<file path="config.mk">
export PLATFORM = asap7
export DESIGN_NAME = puf_response_collector
export DESIGN_NICKNAME = d
export VERILOG_FILES = /design/src/rtl/puf_response_collector.sv
export SDC_FILE = /design/constraint.sdc
export NUM_CORES = 1
export LEC_CHECK = 0
export BUFFER_PORTS_ARGS = -buffer_cell BUFx3_ASAP7_75t_R
export CAP_MARGIN = 20
export CORE_MARGIN = 3
export CORE_UTILIZATION = 55
export CORNER = BC
export DETAILED_ROUTE_END_ITERATION = 10
export GPL_ROUTABILITY_DRIVEN = 0
export PLACE_DENSITY_LB_ADDON = 0.25
export SYNTH_ARGS = -nofsm -noshare
export SYNTH_HDL_FRONTEND = slang
export SYNTH_SLANG_ARGS = --single-unit
</file>
<file path="constraint.sdc">
# times in ps, capacitances in fF
create_clock -name clk -period 400 [get_ports clk]
set_input_delay 80 -clock clk [delete_from_list [all_inputs] [get_ports clk]]
set_output_delay 80 -clock clk [all_outputs]
set_load 0.5 [all_outputs]
</file>
<file path="src/rtl/puf_response_collector.sv">
// rtl/puf_response_collector.sv - arbiter PUF sequencer: LFSR challenges, launch pulses, majority-voted response byte
module puf_response_collector #(
  parameter int         SETTLE_CYCLES = 4,
  parameter int         VOTES         = 5,
  parameter logic [7:0] SEED          = 8'hA5
) (
  input  logic       clk,
  input  logic       rst,
  input  logic       start,
  input  logic       seed_load,
  input  logic [7:0] seed_in,
  output logic [7:0] challenge,
  output logic       pulse,
  input  logic       resp_in,
  output logic [7:0] resp_byte,
  output logic       resp_valid,
  output logic       busy
);

  localparam int VW = $clog2(VOTES + 1);
  localparam int SW = $clog2(SETTLE_CYCLES + 1);

  localparam logic [VW-1:0] LAST_VOTE   = VW'(VOTES - 1);
  localparam logic [VW-1:0] MAJORITY    = VW'((VOTES + 1) / 2);
  localparam logic [SW-1:0] LAST_SETTLE = SW'(SETTLE_CYCLES - 1);

  if (VOTES < 1 || (VOTES % 2) == 0) begin : g_votes_check
    $error("puf_response_collector: VOTES must be odd and >= 1");
  end
  if (SETTLE_CYCLES < 1) begin : g_settle_check
    $error("puf_response_collector: SETTLE_CYCLES must be >= 1");
  end
  if (SEED == 8'h00) begin : g_seed_check
    $error("puf_response_collector: SEED must be nonzero");
  end

  typedef enum logic [2:0] {
    IDLE,
    LAUNCH,
    SETTLE,
    SAMPLE,
    DONE
  } state_t;

  state_t        state;
  state_t        state_next;
  logic [VW-1:0] vote_cnt;
  logic [VW-1:0] ones_cnt;
  logic [VW-1:0] ones_sum;
  logic [2:0]    bit_cnt;
  logic [SW-1:0] settle_cnt;
  logic [7:0]    shift_reg;
  logic [7:0]    shift_next;
  logic [7:0]    lfsr_next;
  logic          voted_bit;
  logic          decide;
  logic          seed_take;

  always_comb begin
    state_next = state;
    decide     = 1'b0;
    seed_take  = 1'b0;
    // ones_sum includes the sample being taken this cycle
    ones_sum   = ones_cnt + VW'(resp_in);
    voted_bit  = (ones_sum >= MAJORITY);
    shift_next = {shift_reg[6:0], voted_bit};
    lfsr_next  = {challenge[6:0], challenge[7] ^ challenge[5] ^ challenge[4] ^ challenge[3]};

    case (state)
      IDLE: begin
        if (start) begin
          state_next = LAUNCH;
        end else if (seed_load) begin
          seed_take = 1'b1;
        end
      end
      LAUNCH: begin
        state_next = SETTLE;
      end
      SETTLE: begin
        if (settle_cnt == LAST_SETTLE) begin
          state_next = SAMPLE;
        end
      end
      SAMPLE: begin
        if (vote_cnt == LAST_VOTE) begin
          decide     = 1'b1;
          state_next = (bit_cnt == 3'd7) ? DONE : LAUNCH;
        end else begin
          state_next = LAUNCH;
        end
      end
      DONE: begin
        state_next = IDLE;
      end
      default: begin
        state_next = IDLE;
      end
    endcase
  end

  always_ff @(posedge clk) begin
    if (rst) begin
      state      <= IDLE;
      challenge  <= SEED;
      pulse      <= 1'b0;
      resp_valid <= 1'b0;
      busy       <= 1'b0;
      resp_byte  <= 8'h00;
      shift_reg  <= 8'h00;
      vote_cnt   <= '0;
      ones_cnt   <= '0;
      bit_cnt    <= 3'd0;
      settle_cnt <= '0;
    end else begin
      state      <= state_next;
      // outputs are registered from the next state so they line up with it
      pulse      <= (state_next == LAUNCH);
      resp_valid <= (state_next == DONE);
      busy       <= (state_next != IDLE);

      if (state == IDLE && start) begin
        bit_cnt  <= 3'd0;
        vote_cnt <= '0;
        ones_cnt <= '0;
      end

      if (seed_take) begin
        challenge <= (seed_in == 8'h00) ? 8'h01 : seed_in;
      end

      if (state == LAUNCH) begin
        settle_cnt <= '0;
      end else if (state == SETTLE) begin
        settle_cnt <= settle_cnt + SW'(1);
      end

      if (state == SAMPLE) begin
        if (decide) begin
          vote_cnt  <= '0;
          ones_cnt  <= '0;
          shift_reg <= shift_next;
          challenge <= lfsr_next;
          bit_cnt   <= bit_cnt + 3'd1;
          if (bit_cnt == 3'd7) begin
            resp_byte <= shift_next;
          end
        end else begin
          vote_cnt <= vote_cnt + VW'(1);
          ones_cnt <= ones_sum;
        end
      end
    end
  end

endmodule

</file>
==> summary.md, run 1 <==
| Metric | Value |
|---|---|
| Status | `completed` |
| RSZ-0062 raised after global routing | `no` |
| First-pass DRT Iterations | `3` |
| Detailed placement HPWL | `410.4 microns` |
| Yosys warnings | `1` |
| Number of diodes | `0` |
| Largest family of logic cells by synthesized area | `compound AO/OA/AOI/OAI gates` |
| First-pass GRT wire length | `around 860 microns` |
| FP Rows | `26` |
| Most numerous cell in the Yosys netlist | `INVx1` |
| Vias per cell | `between 6 and 7` |
| Worst setup margin | `roughly 150 ps` |
| Crit path from | `state[1]$_SDFF_PP0_` |
| Worst-path clk slew | `~25 ps` |
| Reg2reg end | `challenge[2]$_SDFF_PP1_` |
| Slew of the pin with the lowest slew margin | `164.5 ps` |
| R2r setup slk | `about 150 ps` |
| Largest net degree at the start of global routing | `28` |
| Worst setup EP type | `flip-flop` |
| Area fraction of the dominant cell type after synthesis | `38.74%` |
| Die H | `around 13 microns` |
| Primary FF master, synth | `DFFHQNx1` |
| Crit path capture | `challenge[2]$_SDFF_PP1_` |
| Post-CTS Setup Inserts | `0` |
| Post-Syn Area | `30.11 sq um` |
| Min Tclk post-route | `about 250 ps` |
| Pre-CTS setup slack | `around 150 ps` |
| Relative slew slack | `48.59%` |
| Sequential share of the synthesized area | `between 30% and 40%` |
| Vias in the first global route | `between 1500 and 2000` |
| Arrival @ worst endpoint | `between 200 and 300 ps` |
| Hold_buf cts | `0` |
| Fillers | `between 200 and 300` |
| Fmax | `around 3900 MHz` |
| Synth top area cells | `DFFHQNx1 39%, OA211x2 6.6%, OR3x1 6.4%` |
| Register bit count reported by yosys | `40` |
| Final Util | `between 60% and 70%` |
| CTS H-tree depth | `2` |
| PnR Total Power | `about 0.00028 W` |
| Grt total ovfl | `0` |
| Pleak | `around 21 nW` |
| Post-DP Area | `~33 sq um` |
| Pwr dens | `around 8500 mW/mm^2` |
| CTS Sinks | `40` |
| Port Buf Inserts | `31` |
| Die ar. | `around 180 sq um` |
| Layout overhead on the synthesized area | `10.12%` |
| Commonest cells post-synth | `42 x INVx1, 40 x DFFHQNx1, 22 x OR3x1` |
| Xor and xnor fraction of the mapped netlist area | `2.663%` |
| Clock latency at the later pin of the worst-skew pair | `39 ps` |
| Max rail drop VDD | `1653 uV` |
| Worst r2r src | `state[1]$_SDFF_PP0_` |
| Post-cts gate resize count | `0` |
| Final slew viol count | `0` |
| Initial Utilization | `approximately three fifths` |
| DRT M2 WL | `212 microns` |
| CTS tree | `done` |
| Adder-Cell Fraction of Synth Area | `0%` |
| Critical path type | `flip-flop to flip-flop` |
| Class of the worst hold path | `flip-flop to flip-flop` |
| DRC Markers | `0` |
| Setup Viol. Count Final | `0` |
| M3 WL | `roughly 250 microns` |
| Critical path startpoint category | `flip-flop` |
| Final instance area | `33.15 sq um` |
| Max-Cap Viols | `0` |
| Required @ worst endpoint | `~430 ps` |
| Hold Path Depth | `2` |
| Yosys cell types | `34` |
| Net count, final | `~270` |
| Simple-gate share of the synthesized area | `20.68%` |
| Post-synth top area cell | `DFFHQNx1` |
| Critical path fanouts, max | `27` |
| Mapped Avg Cell Area | `roughly 0.13 sq um` |
| Syn nets | `246` |
| M4 Routed Length | `~40 microns` |
| Final period util | `a little under two thirds` |
| Setup Skew | `3.138 ps` |
| Chip width | `13.40 microns` |
| Post-Syn Instances | `233` |
| Share of layout cells above drive strength 1 | `32.03%` |
| Complex-gate fraction of the synthesized area | `between 20 and 30%` |
| Setup TNS | `0 ps` |
| Final wirelength | `between 500 and 600 microns` |
| Root Driver | `BUFx2` |
| Iter 0 DRT Violations | `42` |
| TritonCTS Buffers | `5` |
| WL/cell | `1.727 microns` |
| Via count | `about 2000` |
| Clock buffer depth | `2` |
| Hold Vio Cnt, Final | `0` |
| Routed Antenna Nets | `0` |
| Overall routing resource usage | `3.669%` |
| IO Count | `32` |
| Core area | `between 50 and 60 sq um` |
| Asr flop ratio synth | `0%` |
| R2R depth | `4` |
==> stage by stage <==
stage                     std cells  hold WS [ps]
final                           308         45.64
after global routing            308         47.99
after CTS                       308         45.76
after detailed placement        300         44.66
after global placement          300         44.40
after floorplan                 233         43.14
==> worst max-delay path: stages (launching register included) <==
cell and delay, ps:
DFFHQNx1 69, NOR2x2 29, AND4x1 91, AO221x1 39, AO21x1 12
==> power by group <==
part           switching, W  internal (W)
clock network     0.0000484     0.0000292
registers        0.00000528      0.000156
logic             0.0000203     0.0000216
==> layout make-up <==
cell class	instances	area (sq um)	area share [%]
clock buffers	8	0.6269	1.891
flip-flops and latches	40	11.66	35.18
inverters	43	1.910	5.761
multi-input cells	134	14.73	44.42
repair buffers	31	2.712	8.179
well taps	52	1.516	4.573
==> worst min path at each step <==
stage / start / end / slack, ps
after floorplan: shift_reg[0]$_SDFFE_PP0P_ / shift_reg[0]$_SDFFE_PP0P_ / 43
after global routing: challenge[6]$_SDFF_PP0_ / challenge[6]$_SDFF_PP0_ / 48
final: challenge[6]$_SDFF_PP0_ / challenge[6]$_SDFF_PP0_ / 46
after detailed placement: shift_reg[0]$_SDFFE_PP0P_ / shift_reg[0]$_SDFFE_PP0P_ / 45
after CTS: challenge[6]$_SDFF_PP0_ / challenge[6]$_SDFF_PP0_ / 46
after global placement: challenge[6]$_SDFF_PP0_ / challenge[6]$_SDFF_PP0_ / 44
==> cell families after synthesis <==
logic type,after synthesis
and+or+nand+nor,66
buffers and inverters,59
AOI/OAI and AO/OA,63
DFF,40
xor gates and xnor gates,5
==> cell usage in the layout, fill, tap and decap left out, types with 7 or more instances in the layout <==
cell type / synthesis / final
INVx1: 42 / 42
DFFHQNx1: 40 / 40
BUFx3: 5 / 31
OR3x1: 22 / 22
OA211x2: 17 / 17
NAND2x1: 13 / 13
AO21x1: 10 / 10
AOI21x1: 8 / 8
BUFx2: 4 / 7
==> metal layers <==
| metal | up-vias | share of wire, % | GRT usage (%) |
|---|---|---|---|
| M2 | 1044 | 40 | 7.862 |
| M4 | 26 | 7.5 | 1.235 |
| M3 | 96 | 47 | 7.045 |
| M5 | 0 | 5.5 | 1.658 |
| M7 | - | 0 | 0 |
| M6 | 0 | 0 | 0 |
| M1 | 842 | - | - |
No activity file was read; power rests on OpenSTA's default activity.
==> run 2, diff against run 1 <==
--- a/config.mk
+++ b/config.mk
@@ -5,6 +5,7 @@
 export SDC_FILE = /design/constraint.sdc
 export NUM_CORES = 1
 export LEC_CHECK = 0
+export ABC_AREA = 1
 export BUFFER_PORTS_ARGS = -buffer_cell BUFx3_ASAP7_75t_R
 export CAP_MARGIN = 20
 export CORE_MARGIN = 3
==> constraint.sdc (replaced) <==
# times in ps, capacitances in fF
create_clock -name clk -period 270 [get_ports clk]
set_input_delay 54 -clock clk [delete_from_list [all_inputs] [get_ports clk]]
set_output_delay 54 -clock clk [all_outputs]
set_load 0.5 [all_outputs]
==> summary.md, run 2 <==
| Metric | Value |
|---|---|
| Die H | `13.84 microns` |
| FP Rows | `28` |
| M3 WL | `243 microns` |
| Worst setup EP type | `flip-flop` |
| Worst-path clk slew | `between 20 and 30 ps` |
| Synth top area cells | `DFFHQNx1 34%, NOR2x1 11%, AOI21x1 8.3%` |
| Yosys cell types | `26` |
| Initial Utilization | `between 50% and 60%` |
| Fmax | `approximately 4800 MHz` |
| Hold Vio Cnt, Final | `0` |
| Slew of the pin with the lowest slew margin | `a little under 90 ps` |
| Layout overhead on the synthesized area | `12.19%` |
| Number of diodes | `0` |
| M4 Routed Length | `around 67 microns` |
| Post-synth top area cell | `DFFHQNx1` |
| Max rail drop VDD | `around 2900 uV` |
| Critical path fanouts, max | `16` |
| Status | `completed` |
| Max-Cap Viols | `0` |
| Clock latency at the later pin of the worst-skew pair | `roughly 39 ps` |
| DRT M2 WL | `approximately 220 microns` |
| Net count, final | `between 300 and 400` |
| Area fraction of the dominant cell type after synthesis | `roughly a third` |
| Final wirelength | `549 microns` |
| DRC Markers | `0` |
| Chip width | `approximately 14 microns` |
| Vias per cell | `around 5.6` |
| Routed Antenna Nets | `0` |
| WL/cell | `about 1.5 microns` |
| Mapped Avg Cell Area | `about 0.13 sq um` |
| Setup Skew | `3.617 ps` |
| Pwr dens | `11260 mW/mm^2` |
| Port Buf Inserts | `31` |
| Detailed placement HPWL | `about 460 microns` |
| Overall routing resource usage | `about 3.6%` |
| IO Count | `32` |
| Final period util | `about three quarters` |
| CTS H-tree depth | `2` |
| Largest net degree at the start of global routing | `23` |
| Syn nets | `282` |
| Required @ worst endpoint | `between 300 and 400 ps` |
| Most common cell after layout, fill and taps aside | `INVx1` |
| Vias in the first global route | `1986` |
| Grt total ovfl | `0` |
| Die ar. | `191.6 sq um` |
| Root Driver | `BUFx2` |
| Setup Viol. Count Final | `0` |
| Clock buffer depth | `2` |
| Setup TNS | `0 ps` |
| Final slew viol count | `0` |
| Post-Syn Area | `between 30 and 40 sq um` |
| Post-CTS Setup Inserts | `0` |
| Via count | `roughly 2000` |
| Critical path type | `flip-flop to flip-flop` |
| Commonest cells post-synth | `44 x INVx1, 41 x NOR2x1, 40 x DFFHQNx1` |
| Most frequent cells in the layout | `44 x INVx1, 41 x NOR2x1, 40 x DFFHQNx1` |
| Relative slew slack | `~73%` |
| RSZ-0062 raised after global routing | `no` |
| TritonCTS Buffers | `5` |
| Asr flop ratio synth | `0%` |
| Fillers | `about 350` |
| CTS Sinks | `40` |
| Pleak | `about 23 nW` |
| Primary FF master, synth | `DFFHQNx1` |
| Class of the worst hold path | `input pin to flip-flop` |
| Most numerous cell in the Yosys netlist | `INVx1` |
| Sequential share of the synthesized area | `around a third` |
| First-pass GRT wire length | `924 microns` |
| Iter 0 DRT Violations | `17` |
| Share of layout cells above drive strength 1 | `between 20% and 30%` |
| Register bit count reported by yosys | `40` |
| Post-Syn Instances | `about 270` |
| Hold_buf cts | `0` |
| Min Tclk post-route | `slightly above 200 ps` |
| Core area | `a little under 60 sq um` |
| Yosys warnings | `1` |
| Critical path startpoint category | `flip-flop` |
| CTS tree | `done` |
| Final Util | `around 65%` |
| First-pass DRT Iterations | `2` |
| Arrival @ worst endpoint | `approximately 250 ps` |
| Post-cts gate resize count | `0` |
==> run 2: cell types whose count changed after synthesis, moves of 11 or more <==
cell,previous run,this run
NAND2x1,13,28
NOR2x1,5,41
AOI21x1,8,24
OA211x2,17,0
OR3x1,22,1
NAND2x2,0,11
==> run 2: critical path, cell delays in order, from the launching register on <==
cell and delay, ps:
DFFHQNx1 64, NOR3x2 34, NAND2x2 44, BUFx6f 27
OAI21x1 9, NOR2x1 15, NAND2x2 6
==> run 2: final timing paths <==
path,slack (ps),from,cells past startpoint,endpoint
setup / recovery,63,state[1]$_SDFF_PP0_,6,challenge[2]$_SDFF_PP1_
hold reg to reg,37,shift_reg[0]$_SDFFE_PP0P_,1,shift_reg[1]$_SDFFE_PP0P_
hold / removal,36,seed_in[1],4,challenge[1]$_SDFF_PP0_
setup reg to reg,63,state[1]$_SDFF_PP0_,6,challenge[2]$_SDFF_PP1_
==> run 2: power by group <==
group           total, W  switching, W  internal (W)
combinational  0.0000747     0.0000423     0.0000324
sequential      0.000238    0.00000758      0.000231
clock           0.000114     0.0000710     0.0000433
==> run 2: kinds of logic after synthesis <==
kind of cell | Yosys count | share of synthesized area [%]
AO/OA/AOI/OAI | 53 | 17.15
flip-flops | 40 | 34.47
buffers and inverters | 56 | 9.565
XOR/XNOR | 6 | 2.844
AND/OR/NAND/NOR | 114 | 35.98
==> run 2: layer usage <==
metal,GRT usage (%),share of wire (%)
M2,7.613,41
M3,6.574,44
M4,2.755,12
M5,0.9123,2.4
M6,0,0
M7,0,0
==> run 2: area by class of cell <==
cell class / instances / area [sq um] / share of cell area [%]
inverters: 48 / 2.245 / 5.914
flip-flops and latches: 40 / 11.66 / 30.72
multi-input cells: 173 / 18.94 / 49.88
well taps: 56 / 1.633 / 4.301
repair buffers: 32 / 2.858 / 7.527
clock buffers: 8 / 0.6269 / 1.651
==> run 2: per-stage QoR <==
step | hold slack, ps | total power, W | cells | area, sq um | setup WS, ps
after floorplan | 36.99 | 0.0003069 | 269 | 33.84 | 93.25
after global placement | 38.42 | 0.0003227 | 349 | 37.34 | 65.67
after detailed placement | 38.53 | 0.0003231 | 349 | 37.34 | 60.44
after CTS | 35.72 | 0.0004308 | 357 | 37.97 | 64.24
after global routing | 36.22 | 0.0004405 | 357 | 37.97 | 52.78
final | 36.11 | 0.0004274 | 357 | 37.97 | 63.31
==> run 3, diff against run 2 <==
--- a/config.mk
+++ b/config.mk
@@ -5,11 +5,11 @@
 export SDC_FILE = /design/constraint.sdc
 export NUM_CORES = 1
 export LEC_CHECK = 0
-export ABC_AREA = 1
+export ABC_AREA = 0
 export BUFFER_PORTS_ARGS = -buffer_cell BUFx3_ASAP7_75t_R
 export CAP_MARGIN = 20
 export CORE_MARGIN = 3
-export CORE_UTILIZATION = 55
+export CORE_UTILIZATION = 52
 export CORNER = BC
 export DETAILED_ROUTE_END_ITERATION = 10
 export GPL_ROUTABILITY_DRIVEN = 0
==> constraint.sdc (replaced) <==
# times in ps, capacitances in fF
create_clock -name clk -period 165 [get_ports clk]
set_input_delay 33 -clock clk [delete_from_list [all_inputs] [get_ports clk]]
set_output_delay 33 -clock clk [all_outputs]
set_load 0.5 [all_outputs]
==> summary.md, run 3 (synthesis gave the netlist of run 1 again) <==
| Metric | Value |
|---|---|
| Status | `finished with violations` |
| Violated checks | `negative setup slack` |
| Hold_buf cts | `0` |
| Grt total ovfl | `0` |
| Vias in the first global route | `2115` |
| Fmax | `slightly below 6000 MHz` |
| DRC Markers | `0` |
| Class of the worst hold path | `input pin to flip-flop` |
| Most frequent cells in the layout | `61 x BUFx3, 42 x INVx1, 38 x DFFHQNx1` |
| Hold Vio Cnt, Final | `0` |
| Vias per cell | `~6.3` |
| Fin cells | `approximately 350` |
| Clock latency at the later pin of the worst-skew pair | `~39 ps` |
| IO Count | `32` |
| Worst setup EP type | `flip-flop` |
| Max-Cap Viols | `0` |
| Setup Viol. Count Final | `6` |
| Storage element area | `11.69 sq um` |
| Core area | `between 50 and 60 sq um` |
| Max rail drop VDD | `4320 uV` |
| Required @ worst endpoint | `between 150 and 200 ps` |
| Via count | `between 2000 and 2500` |
| Largest net degree at the start of global routing | `15` |
| First-pass GRT wire length | `between 900 and 1000 microns` |
| RSZ-0062 raised after global routing | `yes` |
| Setup TNS | `-14.31 ps` |
| Final period util | `102.1%` |
| Slew of the pin with the lowest slew margin | `around 54 ps` |
| Pre-CTS setup slack | `-6.158 ps` |
| Hold Crit Start | `seed_in[1]` |
| Worst-path clk slew | `roughly 26 ps` |
| CTS Sinks | `40` |
| Worst setup margin | `-3.406 ps` |
| Initial Utilization | `between 50% and 60%` |
| Worst r2r src | `resp_valid$_SDFF_PP0_` |
| PnR Total Power | `about 0.00071 W` |
| TritonCTS Buffers | `5` |
| Pleak | `27.27 nW` |
| Multi-input gate area | `between 10 and 15 sq um` |
| Critical path type | `flip-flop to flip-flop` |
| Port Buf Inserts | `31` |
| CTS H-tree depth | `2` |
| First-pass DRT Iterations | `4` |
| FP Rows | `27` |
| Clock buffer depth | `2` |
| WL/cell | `roughly 1.7 microns` |
| Detailed placement HPWL | `approximately 460 microns` |
| Min Tclk post-route | `around 170 ps` |
| Routed Antenna Nets | `0` |
| Chip width | `13.61 microns` |
| Final slew viol count | `0` |
| Die ar. | `185.2 sq um` |
| Setup Skew | `around 3.0 ps` |
| Fillers | `approximately 330` |
| Relative slew slack | `between 80 and 90%` |
| Layout overhead on the synthesized area | `24.99%` |
| Placed Instances | `between 300 and 400` |
| Crit path from | `resp_valid$_SDFF_PP0_` |
| Final wirelength | `607 microns` |
| Die H | `around 14 microns` |
| Critical path fanouts, max | `5` |
| Overall routing resource usage | `roughly 4.0%` |
| Most common cell after layout, fill and taps aside | `BUFx3` |
| Iter 0 DRT Violations | `63` |
| Net count, final | `309` |
| Root Driver | `BUFx2` |
| Number of diodes | `0` |
| CTS tree | `done` |
| Share of layout cells above drive strength 1 | `43.10%` |
| Critical path startpoint category | `flip-flop` |
| Arrival @ worst endpoint | `202 ps` |
| Pwr dens | `~19000 mW/mm^2` |
[run 3: cell count changes in the layout (fill, tap and decap cells not counted), moves of 11 or more]
cell     change
NAND2x2     -11
OA211x2     +17
NAND2x1     -15
NOR2x1      -36
BUFx3       +30
AOI21x1     -16
OR3x1       +20
[run 3: area by class of cell]
| class | count | area share [%] |
|---|---|---|
| inverter | 43 | 5.114 |
| multi-input combinational | 134 | 39.67 |
| tap | 54 | 4.184 |
| sequential | 40 | 31.07 |
| timing repair buffer | 72 | 18.29 |
| clock buffer | 8 | 1.666 |
[run 3: per-stage QoR]
stage	util [%]	area, sq um	hold WS, ps
floorplan	-	30.14	37.04
global placement	64.47	35.53	44.34
detailed placement	64.47	35.53	44.83
CTS	67.01	36.93	5.748
global route	68.28	37.63	4.777
finish	68.28	37.63	6.515
[run 3: report_power, final]
part / leakage [nW] / switching (W) / internal, W
sequential: 6.53 / 0.00000885 / 0.000379
combinational: 20.4 / 0.0000588 / 0.0000723
clock: 0.391 / 0.000117 / 0.0000709
[run 3: routing by layer]
layer | vias to the layer above | global-route usage (%) | wire length, microns
M1 | 924 | - | -
M2 | 1172 | 8.149 | 232
M3 | 90 | 8.251 | 300
M4 | 28 | 1.732 | 42
M5 | 0 | 1.320 | 31
M6 | 0 | 0 | 0
M7 | - | 0 | 0
[run 3: critical path, stage by stage (launching register included)]
cell and delay [ps]:
DFFHQNx1 47, BUFx3 19, BUFx6f 13, AND4x2 34, BUFx6f 17, AO221x1 20
AO21x1 12
[run 3: final timing paths]
check	to	slack [ps]	depth (start not counted)
worst min-delay path	challenge[1]$_SDFF_PP0_	7	3
worst max-delay path	challenge[5]$_SDFF_PP1_	-3	6
worst min register to register	shift_reg[0]$_SDFFE_PP0P_	46	1
worst max register to register	challenge[5]$_SDFF_PP1_	-3	6
[run 3: what timing repair did]
item / in CTS / in global routing
gates resized for setup: 8 / 12
setup buffers: 3 / 4
cloned: 2 / 1
pin swaps: 0 / 5
endpoints found under the setup margin: 12 / 26
